--- config.mk ---
export PLATFORM = asap7
export DESIGN_NAME = proj_coeff_unit_flat
export DESIGN_NICKNAME = d
export VERILOG_FILES = /design/src/rtl/proj_coeff_unit_if.sv /design/src/rtl/proj_coeff_unit.sv /design/src/flat_wrapper.sv
export SDC_FILE = /design/constraint.sdc
export NUM_CORES = 1
export LEC_CHECK = 0
export ABC_AREA = 0
export BUFFER_PORTS_ARGS = -buffer_cell BUFx2_ASAP7_75t_R
export CAP_MARGIN = 20
export CORE_MARGIN = 1
export CORE_UTILIZATION = 60
export CORNER = WC
export CTS_BUF_LIST = BUFx16f_ASAP7_75t_R
export DETAILED_ROUTE_END_ITERATION = 12
export PLACE_DENSITY_LB_ADDON = 0.2
export SLEW_MARGIN = 25
export SYNTH_ARGS = -nofsm -noshare
export SYNTH_HDL_FRONTEND = slang
export SYNTH_SLANG_ARGS = --single-unit
export TNS_END_PERCENT = 30
--- constraint.sdc ---
# times in ps, capacitances in fF
create_clock -name clk -period 2310 [get_ports clk]
set_clock_uncertainty 5 [all_clocks]
set_input_delay 346.5 -clock clk [delete_from_list [all_inputs] [get_ports clk]]
set_output_delay 346.5 -clock clk [all_outputs]
set_load 3 [all_outputs]
--- src/rtl/proj_coeff_unit_if.sv ---
// Handshake and data bundle for proj_coeff_unit: command, element stream and result.
interface proj_coeff_unit_if #(
  parameter int W = 16
);
  logic         start;
  logic [W-1:0] in_rii;
  logic         busy;
  logic         elem_valid;
  logic         elem_ready;
  logic [W-1:0] in_ai;
  logic [W-1:0] in_aj;
  logic         out_valid;
  logic         out_ready;
  logic [W-1:0] out_dot;
  logic [W-1:0] out_rij;
  logic         out_sat;
  logic         out_dz;

  modport master (
    output start, in_rii, elem_valid, in_ai, in_aj, out_ready,
    input  busy, elem_ready, out_valid, out_dot, out_rij, out_sat, out_dz
  );

  modport slave (
    input  start, in_rii, elem_valid, in_ai, in_aj, out_ready,
    output busy, elem_ready, out_valid, out_dot, out_rij, out_sat, out_dz
  );
endinterface

--- src/rtl/proj_coeff_unit.sv ---
// Gram-Schmidt projection coefficient: single-MAC dot product, rescale/saturate,
// then a constant-latency restoring divide by rii.
module proj_coeff_unit #(
  parameter int N    = 4,
  parameter int W    = 16,
  parameter int FRAC = 10
) (
  input logic              clk,
  input logic              rst_n,
  proj_coeff_unit_if.slave bus
);
  localparam int ACC_W = 2*W + $clog2(N);
  localparam int Q     = W - 1 + FRAC;
  localparam int BW    = $clog2(N + 1);
  localparam int CW    = $clog2(Q + 1);

  localparam logic signed [ACC_W-1:0] DMAX = {{(ACC_W-W+1){1'b0}}, {(W-1){1'b1}}};
  localparam logic signed [ACC_W-1:0] DMIN = {{(ACC_W-W+1){1'b1}}, {(W-1){1'b0}}};
  localparam logic [W-1:0] SMAX = {1'b0, {(W-1){1'b1}}};
  localparam logic [W-1:0] SMIN = {1'b1, {(W-1){1'b0}}};

  typedef enum logic [2:0] {IDLE, MAC, NORM, DIV, DONE} state_t;

  state_t                  state_q;
  logic signed [ACC_W-1:0] acc_q;
  logic [BW-1:0]           beat_q;
  logic [CW-1:0]           cnt_q;
  logic [W-1:0]            rii_q, dot_q, div_q, rem_q;
  logic [Q-1:0]            dvd_q, quo_q;
  logic                    sat_dot_q, dz_q, sign_q, qtop_q;
  logic                    busy_q, ready_q, valid_q;
  logic [W-1:0]            out_dot_q, out_rij_q;
  logic                    out_sat_q, out_dz_q;

  logic signed [2*W-1:0]   a_s, b_s, prod;
  logic signed [ACC_W-1:0] shifted;
  logic [W-1:0]            dot_d, dot_mag, rii_mag, rem_init, rij_d, q_mag;
  logic                    clamp_d, qtop_d, ge, q_ovf, quo_sat;
  logic [Q:0]              dvd_full, q_full;
  logic [Q-1:0]            quo_nxt;
  logic [Q+W-1:0]          q_ext;
  logic [W:0]              t, rem_nxt;

  always_comb begin
    a_s  = (2*W)'($signed(bus.in_ai));
    b_s  = (2*W)'($signed(bus.in_aj));
    prod = a_s * b_s;
  end

  always_comb begin
    shifted = acc_q >>> FRAC;
    clamp_d = 1'b1;
    if (shifted > DMAX)      dot_d = SMAX;
    else if (shifted < DMIN) dot_d = SMIN;
    else begin
      dot_d   = shifted[W-1:0];
      clamp_d = 1'b0;
    end
    dot_mag  = dot_d[W-1] ? (~dot_d + 1'b1) : dot_d;
    rii_mag  = rii_q[W-1] ? (~rii_q + 1'b1) : rii_q;
    dvd_full = (Q+1)'(dot_mag) << FRAC;
    // Only |dot| = 2^(W-1) sets the dividend bit above the Q iterated bits;
    // it yields a quotient bit of its own only when the divisor is 1.
    qtop_d   = dot_mag[W-1] && (rii_mag == W'(1));
    rem_init = {{(W-1){1'b0}}, dot_mag[W-1] & ~qtop_d};
  end

  always_comb begin
    t       = {rem_q, dvd_q[Q-1]};
    ge      = (t >= {1'b0, div_q});
    rem_nxt = ge ? (t - {1'b0, div_q}) : t;
    q_full  = {quo_q, ge};
    quo_nxt = q_full[Q-1:0];
    q_ext   = (Q+W)'(quo_nxt);
    q_ovf   = qtop_q | (|q_ext[Q+W-1:W-1]);
    q_mag   = {1'b0, quo_nxt[W-2:0]};
    quo_sat = 1'b0;
    if (dz_q) begin
      if (dot_q == '0)    rij_d = '0;
      else if (dot_q[W-1]) rij_d = SMIN;
      else                 rij_d = SMAX;
    end else if (q_ovf) begin
      rij_d   = sign_q ? SMIN : SMAX;
      quo_sat = 1'b1;
    end else begin
      rij_d = sign_q ? (~q_mag + 1'b1) : q_mag;
    end
  end

  always_ff @(posedge clk or negedge rst_n) begin
    if (!rst_n) begin
      state_q   <= IDLE;
      acc_q     <= '0;
      beat_q    <= '0;
      cnt_q     <= '0;
      rii_q     <= '0;
      dot_q     <= '0;
      div_q     <= '0;
      rem_q     <= '0;
      dvd_q     <= '0;
      quo_q     <= '0;
      sat_dot_q <= 1'b0;
      dz_q      <= 1'b0;
      sign_q    <= 1'b0;
      qtop_q    <= 1'b0;
      busy_q    <= 1'b0;
      ready_q   <= 1'b0;
      valid_q   <= 1'b0;
      out_dot_q <= '0;
      out_rij_q <= '0;
      out_sat_q <= 1'b0;
      out_dz_q  <= 1'b0;
    end else begin
      case (state_q)
        IDLE: if (bus.start) begin
          state_q <= MAC;
          rii_q   <= bus.in_rii;
          acc_q   <= '0;
          beat_q  <= '0;
          busy_q  <= 1'b1;
          ready_q <= 1'b1;
        end
        MAC: if (bus.elem_valid && ready_q) begin
          acc_q <= acc_q + ACC_W'(prod);
          if (beat_q == BW'(N - 1)) begin
            state_q <= NORM;
            ready_q <= 1'b0;
          end else begin
            beat_q <= beat_q + 1'b1;
          end
        end
        NORM: begin
          state_q   <= DIV;
          dot_q     <= dot_d;
          sat_dot_q <= clamp_d;
          div_q     <= rii_mag;
          dz_q      <= (rii_q == '0);
          sign_q    <= dot_d[W-1] ^ rii_q[W-1];
          qtop_q    <= qtop_d;
          rem_q     <= rem_init;
          dvd_q     <= dvd_full[Q-1:0];
          quo_q     <= '0;
          cnt_q     <= '0;
        end
        DIV: begin
          rem_q <= rem_nxt[W-1:0];
          dvd_q <= dvd_q << 1;
          quo_q <= quo_nxt;
          if (cnt_q == CW'(Q - 1)) begin
            state_q   <= DONE;
            valid_q   <= 1'b1;
            out_dot_q <= dot_q;
            out_rij_q <= rij_d;
            out_sat_q <= sat_dot_q | quo_sat;
            out_dz_q  <= dz_q;
          end else begin
            cnt_q <= cnt_q + 1'b1;
          end
        end
        DONE: if (bus.out_ready) begin
          state_q <= IDLE;
          valid_q <= 1'b0;
          busy_q  <= 1'b0;
        end
        default: state_q <= IDLE;
      endcase
    end
  end

  assign bus.busy       = busy_q;
  assign bus.elem_ready = ready_q;
  assign bus.out_valid  = valid_q;
  assign bus.out_dot    = out_dot_q;
  assign bus.out_rij    = out_rij_q;
  assign bus.out_sat    = out_sat_q;
  assign bus.out_dz     = out_dz_q;
endmodule

--- src/flat_wrapper.sv ---
// flat-port wrapper written by rule: the top's interface ports become plain ports
module proj_coeff_unit_flat 
#(
  parameter int N    = 4,
  parameter int W    = 16,
  parameter int FRAC = 10
)
  (clk, rst_n, bus_start, bus_in_rii, bus_elem_valid, bus_in_ai, bus_in_aj, bus_out_ready, bus_busy, bus_elem_ready, bus_out_valid, bus_out_dot, bus_out_rij, bus_out_sat, bus_out_dz);
  proj_coeff_unit_if #(.W(W)) bus_i ();
  input logic clk;
  input logic rst_n;
  input wire logic [$bits(bus_i.start)-1:0] bus_start;
  input wire logic [$bits(bus_i.in_rii)-1:0] bus_in_rii;
  input wire logic [$bits(bus_i.elem_valid)-1:0] bus_elem_valid;
  input wire logic [$bits(bus_i.in_ai)-1:0] bus_in_ai;
  input wire logic [$bits(bus_i.in_aj)-1:0] bus_in_aj;
  input wire logic [$bits(bus_i.out_ready)-1:0] bus_out_ready;
  output wire logic [$bits(bus_i.busy)-1:0] bus_busy;
  output wire logic [$bits(bus_i.elem_ready)-1:0] bus_elem_ready;
  output wire logic [$bits(bus_i.out_valid)-1:0] bus_out_valid;
  output wire logic [$bits(bus_i.out_dot)-1:0] bus_out_dot;
  output wire logic [$bits(bus_i.out_rij)-1:0] bus_out_rij;
  output wire logic [$bits(bus_i.out_sat)-1:0] bus_out_sat;
  output wire logic [$bits(bus_i.out_dz)-1:0] bus_out_dz;
  assign bus_i.start = bus_start;
  assign bus_i.in_rii = bus_in_rii;
  assign bus_i.elem_valid = bus_elem_valid;
  assign bus_i.in_ai = bus_in_ai;
  assign bus_i.in_aj = bus_in_aj;
  assign bus_i.out_ready = bus_out_ready;
  assign bus_busy = bus_i.busy;
  assign bus_elem_ready = bus_i.elem_ready;
  assign bus_out_valid = bus_i.out_valid;
  assign bus_out_dot = bus_i.out_dot;
  assign bus_out_rij = bus_i.out_rij;
  assign bus_out_sat = bus_i.out_sat;
  assign bus_out_dz = bus_i.out_dz;
  proj_coeff_unit #(.N(N), .W(W), .FRAC(FRAC)) u_core (.clk(clk), .rst_n(rst_n), .bus(bus_i));
endmodule
# ---- After elaboration in Yosys (flattened, before gate mapping)
# Cells that the tools add are included.
dict set report word_totals {
  reg_bits 199
  in_bits 53
  out_inout_bits 37
  elab_cells 114
}
dict set report op_classes {
  addsub 7
  mux 41
  n_mul 1
  magnitude_cmp 3
  n_eq_ne 14
  reduce_logical 19
  bitwise_logic 8
}
# operator n
set ops {}
lappend ops {{$mux 16} 11}
lappend ops {{$mux 34} 2}
lappend ops {{$pmux 34 s2} 1}
lappend ops {{$pmux 25 s2} 1}
lappend ops {{$add 16x1->16 const B} 3}
lappend ops {{$pmux 24 s2} 1}
lappend ops {{$add 34x32->34} 1}
lappend ops {{$logic_not 16->1} 2}
lappend ops {{$mul 16x16->32} 1}
lappend ops {{$not 16->16} 2}
lappend ops {{$pmux 16 s2} 1}
lappend ops {{$gt 24x16->1 const B} 1}
lappend ops {{$lt 24x16->1 const B} 1}
lappend ops {{$mux 3} 8}
lappend ops {{$ge 17x16->1} 1}
lappend ops {{$eq 16x1->1 const B} 1}
lappend ops {{$not 15->16} 1}
lappend ops {{$sub 16x16->16} 1}
lappend ops {{$pmux 3 s5} 1}
lappend ops {{$pmux 5 s2} 1}
lappend ops {{$reduce_or 10->1} 1}
lappend ops {{$eq 3x2->1 const B} 3}
lappend ops {{$mux 1} 9}
lappend ops {{$reduce_and 3->1} 3}
lappend ops {{20 further kinds} 35}

# ---- Logic depth before layout (Yosys ltp)
# Gate-level depths: netlist of the first run.
dict set report logic_depth {
  depth_word 10
  depth_mapped 27
  ltp_nobuf 25
}

# ---- Least setup slack after synthesis of the first run
# OpenSTA, ideal clock, no wires.
dict set report synth_timing {
  kind {in2reg}
  start {input bus_in_aj[2]}
  end {register u_core.acc_q[33]}
  cell_stages 22
  arrival_ps 1659.1
  setup_time_ps 12.9
  n_path_buf 1
  setup_slack_ps 633.0
  required_time_ps 2292.1
  path_cell_list {BUFx2 > XNOR2x2 > XNOR2x2 > AND2x2 > AO21x1 > AO32x1 > AND2x2 > FAx1 > FAx1 > FAx1 > INVx1 > FAx1 > XOR2x2 > NAND2x1 > OA21x2 > MAJx2 > AO21x1 > OAI21x1 > NOR2x1 > AND3x1 > AO221x1 > OR3x1}
}
dict set report synth_via {
  elab_chain_len 4
}
# element line
set synth_rtl {}
lappend synth_rtl {{start, declared} flat_wrapper.sv:16} ;# input wire logic [$bits(bus_i.in_aj)-1:0] bus_in_aj;
lappend synth_rtl {{$mul 16x16->32} proj_coeff_unit.sv:47} ;# prod = a_s * b_s;
lappend synth_rtl {{$add 34x32->34} proj_coeff_unit.sv:124} ;# acc_q <= acc_q + ACC_W'(prod);
lappend synth_rtl {{$mux 34} proj_coeff_unit.sv:123} ;# MAC: if (bus.elem_valid && ready_q) begin
lappend synth_rtl {{$pmux 34 s2} proj_coeff_unit.sv:114} ;# case (state_q)
lappend synth_rtl {{end signal, assigned} proj_coeff_unit.sv:124}
lappend synth_rtl {{end, declared} proj_coeff_unit.sv:25} ;# logic signed [ACC_W-1:0] acc_q;
# No other way between the ends. The select of a mux whose other input is x is not followed.
# A chain may end at the register's enable or synchronous reset.

# ---- Worst setup path after layout of the first run
dict set report layout_timing {
  start {input bus_in_aj[1]}
  end {register u_core.acc_q[33]}
}
# The elaborated chain is that of the path after synthesis.

==> flow_metrics.env, run 1 <==
export IMPL_layout_commonest_cell="INVx1"
export IMPL_syn_area_sq_um=323
export IMPL_start_util=0.608
export IMPL_hold_path_class="flop to flop"
export IMPL_drt_wl_total_um=6230
export IMPL_cts_sinks=189
export IMPL_crit_path_max_fanout=22
export IMPL_ys_seq_area_frac=0.222
export IMPL_core_area_sq_um=532
export IMPL_antennaDiodeCount=0
export IMPL_io_buffers=89
export IMPL_ant_nets=0
export IMPL_seq_area_sq_um=71.6
export IMPL_area_delta_synth_final_pct=6.60
export IMPL_reg2reg_to="u_core.acc_q[31]$_DFFE_PN0P_"
export IMPL_die_w_um=25.2
export IMPL_yosysUniqueCellTypes=42
export IMPL_end_kind="flop"
export IMPL_synthArstFlopShare=1.00
export IMPL_syn_area_per_cell_sq_um=0.120
export IMPL_rows=85
export IMPL_grt_pass1_vias=20800
export IMPL_post_route_cell_area_sq_um=345
export IMPL_cts_resized=0
export IMPL_whs_ps=78.2
export IMPL_setup_violations=0
export IMPL_worstReg2RegStart="u_core.acc_q[6]$_DFFE_PN0P_"
export IMPL_cts_tree="done"
export IMPL_cp_slowest_cell="FAx1"
export IMPL_synth_area_leaders="DFFASRHQNx1 22%, FAx1 18%, INVx1 8.1%, AND2x2 7.2%, XNOR2x2 5.7%"
export IMPL_crit_arrival_ps=1816
export IMPL_clock_latency_ps=89
export IMPL_yosysWarnings=1
export IMPL_hold_depth=1
export IMPL_nFillCells=2783
export IMPL_r2r_cells=20
export IMPL_clkTransAtPathRegs_ps=19
export IMPL_wl_m3_um=3460
export IMPL_grt_max_degree=87
export IMPL_gp_congestion=0.600
export IMPL_min_period_ps=1752
export IMPL_place_area_sq_um=334
export IMPL_cp_cell_sequence="BUFx2 -> XNOR2x2 -> XNOR2x2 -> AND2x2 -> AO21x1 -> AO32x1 -> AND2x2 -> FAx1 -> BUFx2 -> BUFx2 -> FAx1 -> FAx1 -> INVx1 -> FAx1 -> XOR2x2 -> NAND2x1 -> OA21x2 -> MAJx2 -> AO21x1 -> OAI21x1 -> NOR2x1 -> AND3x1 -> AO221x1 -> OR3x1"
export IMPL_grt_pass1_wl_um=10200
export IMPL_postCtsSetupBuffers=0
export IMPL_synth_largest_area_cell="DFFASRHQNx1"
export IMPL_drc=0
export IMPL_synth_cells=2691
export IMPL_max_stage_delay_ps=192
export IMPL_ys_flop_type="DFFASRHQNx1"
export IMPL_cts_buffers=17
export IMPL_finalHoldViolCount=0
export IMPL_rsz0062_at_grt="no"
export IMPL_grt_ovfl_total=0
export IMPL_chipHeight_um=25.2
export IMPL_drt_wirelength_per_cell_um=2.04
export IMPL_post_route_period_util=0.758
export IMPL_cp_common_cell="FAx1"
export IMPL_routedLengthm2_um=2100
export IMPL_grtUsageTotal=0.120
export IMPL_multi_input_area_sq_um=214
export IMPL_hp_start="u_core.cnt_q[4]$_DFFE_PN0P_"
export IMPL_first_pass_iters=4
export IMPL_io_pin_count=90
export IMPL_clockBufferDepth=2
export IMPL_vias=22100
export IMPL_holdBufCountCts=0
export IMPL_status="completed"
export IMPL_wl_m4_um=537
export IMPL_viasPerCell=7.23
export IMPL_whs_endpoint="u_core.cnt_q[4]$_DFFE_PN0P_"
export IMPL_final_cell_mix="600 x INVx1, 282 x FAx1, 265 x AND2x2"
export IMPL_drv_cap=0
export IMPL_start_kind="input port"
export IMPL_reg2reg_slack_ps=1051
export IMPL_slew_headroom=0.294
export IMPL_nets=3207
export IMPL_cp_required_ps=2375
export IMPL_tns_ps=0
export IMPL_dr_first_iter_drc_count=574
export IMPL_netlist_area_leader_share=0.222
export IMPL_synth_seq_cells=189
export IMPL_cts_root_buf="BUFx16f"
export IMPL_die_area_sq_um=636
export IMPL_worst_pin_slew_ps=226
export IMPL_critical_path_class="input port to flop"
export IMPL_hpwl_um=5130
export IMPL_maxSlewViolCount=0
export IMPL_htree_num_levels=4
export IMPL_drive_gt1_frac=0.301
export IMPL_dpl_cell_count=3010
export IMPL_instances_no_fill=3055
export IMPL_fmax_mhz=571
-- cells in the mapped netlist, types with 30 or more instances --
| cell | count |
|---|---|
| NOR2x1 | 78 |
| XNOR2x2 | 114 |
| AND4x1 | 34 |
| OR3x1 | 111 |
| OA21x2 | 92 |
| XOR2x2 | 83 |
| AND3x1 | 72 |
| AO21x1 | 121 |
| OR2x2 | 47 |
| OAI21x1 | 84 |
| BUFx2 | 154 |
| INVx1 | 600 |
| AND2x2 | 265 |
| NAND2x1 | 134 |
| FAx1 | 282 |
| MAJx2 | 65 |
| AOI21x1 | 30 |
| DFFASRHQNx1 | 189 |
-- metal layers --
| layer | global-route usage | share of wire |
|---|---|---|
| M7 | 0 | 0 |
| M6 | 0 | 0 |
| M5 | 0.0223 | 0.022 |
| M4 | 0.0149 | 0.086 |
| M3 | 0.270 | 0.55 |
| M2 | 0.272 | 0.34 |
-- stage by stage --
stage | setup slack (ps) | utilization
after floorplan | 633 | -
after global placement | 496 | 0.626
after detailed placement | 480 | 0.629
after CTS | 568 | 0.644
after global routing | 522 | 0.649
final | 558 | 0.649
-- how the worst max path moves through the flow --
stage	start	to	slack, ps	cells after the start
6_report	bus_in_aj[1]	u_core.acc_q[33]$_DFFE_PN0P_	558	24
5_1_grt	bus_in_aj[1]	u_core.acc_q[33]$_DFFE_PN0P_	522	24
4_1_cts	bus_in_aj[1]	u_core.acc_q[33]$_DFFE_PN0P_	568	24
3_5_place_dp	bus_in_aj[1]	u_core.acc_q[33]$_DFFE_PN0P_	480	24
3_3_place_gp	bus_in_aj[1]	u_core.acc_q[33]$_DFFE_PN0P_	496	22
2_1_floorplan	bus_in_aj[2]	u_core.acc_q[33]$_DFFE_PN0P_	633	22
-- flip-flops by register name (all words and copies together), names as in the netlist, 3 cells and up --
signal              cells
u_core.quo_q           24
u_core.bus.out_dot     16
u_core.dvd_q           15
u_core.dot_q           16
u_core.div_q           16
u_core.bus.out_rij     16
u_core.rem_q           16
u_core.rii_q           16
u_core.cnt_q            5
u_core.acc_q           34
u_core.state_q          3
u_core.beat_q           3
-- kinds of logic (layout without fill, tap and decap cells) --
logic type      count (synthesis)  count (layout)  share of synthesized area
simple gates                  782             782                      0.217
buf+inv                       758             764                      0.117
compound gates                414             414                      0.141
fa+ha+maj                     347             347                      0.204
xor+xnor                      200             200                     0.0993
flops                         189             189                      0.222
other cells                     1             189                   0.000135
-- layout make-up --
class / instances / area share
Clock buffer: 17 / 0.0158
Clock inverter: 15 / 0.00736
Inverter: 600 / 0.0761
Multi-Input combinational cell: 1743 / 0.620
Sequential cell: 189 / 0.208
Tap cell: 170 / 0.0144
Tie cell: 189 / 0.0240
Timing Repair Buffer: 132 / 0.0344
-- worst max-delay path: cells and delay by family --
kind	cells	cell delay, ps
buffers and inverters	4	208
xor gates and xnor gates	3	227
AOI/OAI and AO/OA	6	228
adders and majority gates	5	552
and+or+nand+nor	6	240
Power of run 1 is not shown: default switching activity piles up to over one toggle a cycle in this logic, so the estimate is an artifact.
==> inputs of run 2 (changes only) <==
--- a/config.mk
+++ b/config.mk
@@ -9,7 +9,7 @@
 export BUFFER_PORTS_ARGS = -buffer_cell BUFx2_ASAP7_75t_R
 export CAP_MARGIN = 20
 export CORE_MARGIN = 1
-export CORE_UTILIZATION = 60
+export CORE_UTILIZATION = 58
 export CORNER = WC
 export CTS_BUF_LIST = BUFx16f_ASAP7_75t_R
 export DETAILED_ROUTE_END_ITERATION = 12
==> constraint.sdc (replaced) <==
# times in ps, capacitances in fF
create_clock -name clk -period 1578 [get_ports clk]
set_clock_uncertainty 5 [all_clocks]
set_input_delay 236.7 -clock clk [delete_from_list [all_inputs] [get_ports clk]]
set_output_delay 236.7 -clock clk [all_outputs]
set_load 3 [all_outputs]
==> run 2 against run 1 <==
Effect of this change:
- core utilization down 2.4 points
- critical path depth shrank 2
- die area is 3.2% higher
- sequential share of layout area barely moved
- count of clock-buffer cells in the layout stayed put
- sequential cell count unchanged
- worst setup slack lost 480 ps
- non-clock buffer count up 10
- register-to-register slack got worse by 720 ps
- critical path type unchanged
==> flow_metrics.env, run 2 (synthesized netlist as in run 1, its figures left out) <==
export IMPL_cts_root_buf="BUFx16f"
export IMPL_post_route_period_util=0.953
export IMPL_rsz0062_at_grt="no"
export IMPL_final_util=0.624
export IMPL_start_kind="input port"
export IMPL_gp_congestion=0.650
export IMPL_drc=0
export IMPL_hpwl_um=5220
export IMPL_worstSetupStartpoint="bus_in_aj[2]"
export IMPL_nets=3217
export IMPL_max_flop_register="u_core.acc_q"
export IMPL_io_buffers=89
export IMPL_r2r_cells=20
export IMPL_final_cell_mix="600 x INVx1, 282 x FAx1, 265 x AND2x2"
export IMPL_first_pass_iters=4
export IMPL_grt_max_degree=76
export IMPL_reg2reg_to="u_core.acc_q[31]$_DFFE_PN0P_"
export IMPL_slew_headroom=0.280
export IMPL_clkTransAtPathRegs_ps=19
export IMPL_drive_gt1_frac=0.303
export IMPL_core_area_sq_um=553
export IMPL_wl_m3_um=3500
export IMPL_chipHeight_um=25.6
export IMPL_finalHoldViolCount=0
export IMPL_die_area_sq_um=656
export IMPL_drt_wirelength_per_cell_um=2.07
export IMPL_cp_required_ps=1643
export IMPL_worst_pin_slew_ps=230
export IMPL_hold_depth=1
export IMPL_antennaDiodeCount=0
export IMPL_ant_nets=0
export IMPL_setup_violations=0
export IMPL_clockBufferDepth=2
export IMPL_wl_m4_um=550
export IMPL_crit_path_max_fanout=8
export IMPL_clock_latency_ps=88
export IMPL_reg_top3="u_core.acc_q (34), u_core.quo_q (24)"
export IMPL_min_period_ps=1503
export IMPL_crit_arrival_ps=1568
export IMPL_io_pin_count=90
export IMPL_postCtsSetupBuffers=0
export IMPL_critical_path_class="input port to flop"
export IMPL_multi_input_area_sq_um=214
export IMPL_dr_max_layer_used="M7"
export IMPL_holdBufCountCts=0
export IMPL_area_delta_synth_final_pct=6.73
export IMPL_grt_pass1_wl_um=10400
export IMPL_cts_sinks=189
export IMPL_htree_num_levels=4
export IMPL_nFillCells=2905
export IMPL_grtUsageTotal=0.121
export IMPL_drt_wl_total_um=6370
export IMPL_seq_area_sq_um=71.6
export IMPL_rows=87
export IMPL_cts_buffers=17
export IMPL_status="completed"
export IMPL_maxSlewViolCount=0
export IMPL_cts_resized=0
export IMPL_vias=22100
export IMPL_cts_tree="done"
export IMPL_largest_reg_flops=34
export IMPL_routedLengthm2_um=2160
export IMPL_layout_commonest_cell="INVx1"
export IMPL_dr_first_iter_drc_count=537
export IMPL_grt_pass1_vias=21100
export IMPL_start_util=0.585
export IMPL_grt_ovfl_total=0
export IMPL_end_kind="flop"
export IMPL_viasPerCell=7.21
export IMPL_hold_path_class="flop to flop"
export IMPL_fmax_mhz=665
export IMPL_die_w_um=25.6
export IMPL_reg2reg_slack_ps=335
export IMPL_crit_end="u_core.acc_q[33]$_DFFE_PN0P_"
export IMPL_drv_cap=0
export IMPL_worstReg2RegStart="u_core.acc_q[6]$_DFFE_PN0P_"
[run 2: worst max-delay path: stages]
cell	delay (ps)
BUFx2	27
XNOR2x2	49
XNOR2x2	62
AND2x2	38
AO21x1	35
AO32x1	45
AND2x2	58
FAx1	181
FAx1	159
FAx1	96
INVx1	34
FAx1	131
XOR2x2	96
NAND2x1	27
OA21x2	42
MAJx2	42
AO21x1	38
OAI21x1	18
NOR2x1	32
AND3x1	29
AO221x1	46
OR3x1	42
[run 2: layer usage]
metal / vias up / track usage
M3: 1302 / 0.270
M2: 12800 / 0.275
M4: 134 / 0.0188
M6: 2 / 0
M7: - / 0.00129
M5: 2 / 0.0207
M1: 7907 / -
[run 2: layout make-up]
class	count	share of cell area
Tie cell	189	0.0239
Clock inverter	15	0.00866
Clock buffer	17	0.0158
Timing Repair Buffer	142	0.0339
Tap cell	174	0.0147
Inverter	600	0.0760
Sequential cell	189	0.208
Multi-Input combinational cell	1743	0.619
[run 2: worst min path at each step]
stage / to / from
after floorplan: u_core.qtop_q$_DFFE_PN0P_ / u_core.qtop_q$_DFFE_PN0P_
after global placement: u_core.qtop_q$_DFFE_PN0P_ / u_core.qtop_q$_DFFE_PN0P_
after detailed placement: u_core.qtop_q$_DFFE_PN0P_ / u_core.qtop_q$_DFFE_PN0P_
after CTS: u_core.cnt_q[4]$_DFFE_PN0P_ / u_core.cnt_q[4]$_DFFE_PN0P_
after global routing: u_core.cnt_q[4]$_DFFE_PN0P_ / u_core.cnt_q[4]$_DFFE_PN0P_
final: u_core.cnt_q[4]$_DFFE_PN0P_ / u_core.cnt_q[4]$_DFFE_PN0P_
[run 2: through the flow]
stage	instances	area (sq um)	setup WS [ps]	hold WS, ps	setup TNS [ps]
floorplan	2879	332	10.8	72.9	0
global placement	3027	335	25.2	76.7	0
detailed placement	3031	336	-12.4	77.5	-12.4
CTS	3063	344	74.3	77.2	0
global route	3069	345	26.6	80.0	0
finish	3069	345	74.9	76.4	0
Power of run 2 is left out for the same reason.
==> inputs of run 3 (changes only) <==
--- a/config.mk
+++ b/config.mk
@@ -6,13 +6,12 @@
 export NUM_CORES = 1
 export LEC_CHECK = 0
 export ABC_AREA = 0
-export BUFFER_PORTS_ARGS = -buffer_cell BUFx2_ASAP7_75t_R
-export CAP_MARGIN = 20
 export CORE_MARGIN = 1
-export CORE_UTILIZATION = 58
+export CORE_UTILIZATION = 55
 export CORNER = WC
 export CTS_BUF_LIST = BUFx16f_ASAP7_75t_R
 export DETAILED_ROUTE_END_ITERATION = 12
+export DONT_BUFFER_PORTS = 1
 export PLACE_DENSITY_LB_ADDON = 0.2
 export SLEW_MARGIN = 25
 export SYNTH_ARGS = -nofsm -noshare
==> run 3 against run 2 <==
Effect of this change:
- count of clock-buffer cells in the layout is the same
- final cell count decreased by 3.3%
- design area shrank 2.0%
- highest routed layer unchanged
- global-route usage shrank 0.86 points
- sequential share of layout area grew 0.43 points
- critical path depth shrank 1
- core utilization shrank 4.3 points
- non-clock buffer count fell by 105
- worst hold slack gained 1.1 ps
==> flow_metrics.env, run 3 (synthesized netlist as in run 1, its figures left out) <==
export IMPL_status="completed"
export IMPL_die_area_sq_um=689
export IMPL_worst_pin_slew_ps=222
export IMPL_cp_required_ps=1647
export IMPL_grt_ovfl_total=0
export IMPL_final_cell_mix="600 x INVx1, 282 x FAx1, 265 x AND2x2"
export IMPL_vias=21600
export IMPL_antennaDiodeCount=0
export IMPL_drt_wl_total_um=6350
export IMPL_holdBufCountCts=0
export IMPL_rows=89
export IMPL_place_area_sq_um=327
export IMPL_instances_no_fill=2968
export IMPL_nets=3112
export IMPL_fmax_mhz=692
export IMPL_min_period_ps=1444
export IMPL_worstSetupStartpoint="bus_in_aj[2]"
export IMPL_slew_headroom=0.307
export IMPL_critical_path_class="input port to flop"
export IMPL_start_kind="input port"
export IMPL_maxSlewViolCount=0
export IMPL_wl_m4_um=538
export IMPL_drv_cap=0
export IMPL_crit_buf_inv=1
export IMPL_chipHeight_um=26.3
export IMPL_cts_resized=0
export IMPL_crit_path_max_fanout=20
export IMPL_start_util=0.556
export IMPL_post_route_period_util=0.915
export IMPL_cts_buffers=17
export IMPL_postCtsSetupBuffers=0
export IMPL_setup_violations=0
export IMPL_crit_arrival_ps=1513
export IMPL_max_stage_delay_ps=163
export IMPL_htree_num_levels=4
export IMPL_first_pass_iters=4
export IMPL_layout_commonest_cell="INVx1"
export IMPL_post_route_cell_area_sq_um=338
export IMPL_reg_top3="u_core.acc_q (34), u_core.quo_q (24)"
export IMPL_routedLengthm2_um=2200
export IMPL_rsz0062_at_grt="no"
export IMPL_clock_latency_ps=92
export IMPL_hpwl_um=5100
export IMPL_area_delta_synth_final_pct=4.55
export IMPL_cts_tree="done"
export IMPL_largest_reg_flops=34
export IMPL_cts_sinks=189
export IMPL_dpl_cell_count=2925
export IMPL_clkTransAtPathRegs_ps=20
export IMPL_clockBufferDepth=2
export IMPL_drt_wirelength_per_cell_um=2.14
export IMPL_io_pin_count=90
export IMPL_wl_m3_um=3450
export IMPL_drive_gt1_frac=0.277
export IMPL_cp_cell_sequence="XNOR2x2 -> XNOR2x2 -> AND2x2 -> AO21x1 -> AO32x1 -> AND2x2 -> FAx1 -> FAx1 -> FAx1 -> INVx1 -> FAx1 -> XOR2x2 -> NAND2x1 -> OA21x2 -> MAJx2 -> AO21x1 -> OAI21x1 -> NOR2x1 -> AND3x1 -> AO221x1 -> OR3x1"
export IMPL_grt_pass1_vias=20500
export IMPL_drc=0
export IMPL_gp_congestion=0.633
export IMPL_grtUsageTotal=0.112
export IMPL_finalHoldViolCount=0
export IMPL_cts_root_buf="BUFx16f"
export IMPL_io_buffers=0
export IMPL_worstReg2RegStart="u_core.acc_q[6]$_DFFE_PN0P_"
export IMPL_tns_ps=0
export IMPL_cpLargestDelayFamily="adder cells"
export IMPL_die_w_um=26.3
export IMPL_grt_pass1_wl_um=10400
export IMPL_ant_nets=0
export IMPL_viasPerCell=7.27
export IMPL_cp_slowest_cell="FAx1"
export IMPL_cp_common_cell="FAx1"
export IMPL_final_util=0.582
export IMPL_end_kind="flop"
export IMPL_grt_max_degree=190
export IMPL_hold_path_class="flop to flop"
export IMPL_dr_first_iter_drc_count=587
export IMPL_hp_start="u_core.bus.out_rij[0]$_DFFE_PN0P_"
export IMPL_core_area_sq_um=581
export IMPL_dr_max_layer_used="M7"
export IMPL_max_flop_register="u_core.acc_q"
[run 3: layer usage]
metal	track usage	vias to the layer above
M1	-	7703
M5	0.0221	2
M3	0.248	1222
M4	0.0197	143
M7	0.00129	-
M2	0.254	12500
M6	0	2
[run 3: worst paths after layout]
check / to / slack [ps] / cells after the start
worst max-delay path: u_core.acc_q[33]$_DFFE_PN0P_ / 134 / 21
worst min-delay path: u_core.bus.out_rij[0]$_DFFE_PN0P_ / 78 / 1
worst max register to register: u_core.acc_q[31]$_DFFE_PN0P_ / 316 / 20
worst min register to register: u_core.bus.out_rij[0]$_DFFE_PN0P_ / 78 / 1
max in group asynchronous: u_core.bus.elem_ready$_DFFE_PN0P_ / 1329 / 1
min in group asynchronous: u_core.bus.out_dot[15]$_DFFE_PN0P_ / 111 / 0
[run 3: layout make-up]
| class | instances | area, sq um |
|---|---|---|
| Multi-Input combinational cell | 1743 | 214 |
| Inverter | 600 | 26.2 |
| Clock inverter | 15 | 3.38 |
| Tie cell | 189 | 8.27 |
| Timing Repair Buffer | 37 | 4.13 |
| Sequential cell | 189 | 71.6 |
| Tap cell | 178 | 5.19 |
| Fill cell | 3181 | 243 |
| Clock buffer | 17 | 5.45 |
[run 3: through the flow]
step | hold WS, ps | setup slack, ps
after floorplan | 72.9 | 10.8
after global placement | 77.5 | 52.0
after detailed placement | 77.9 | 43.7
after CTS | 77.7 | 137
after global routing | 80.2 | 80.4
final | 77.5 | 134
[run 3: worst reg2reg max path, delay by kind of cell (launching register included)]
kind / cells / stage delay, ps
AND/OR/NAND/NOR: 6 / 298
flip-flops: 1 / 109
adder cells (fa/ha/maj): 3 / 340
buffers and inverters: 4 / 170
AO/OA/AOI/OAI: 7 / 307
Power of run 3 is left out for the same reason.
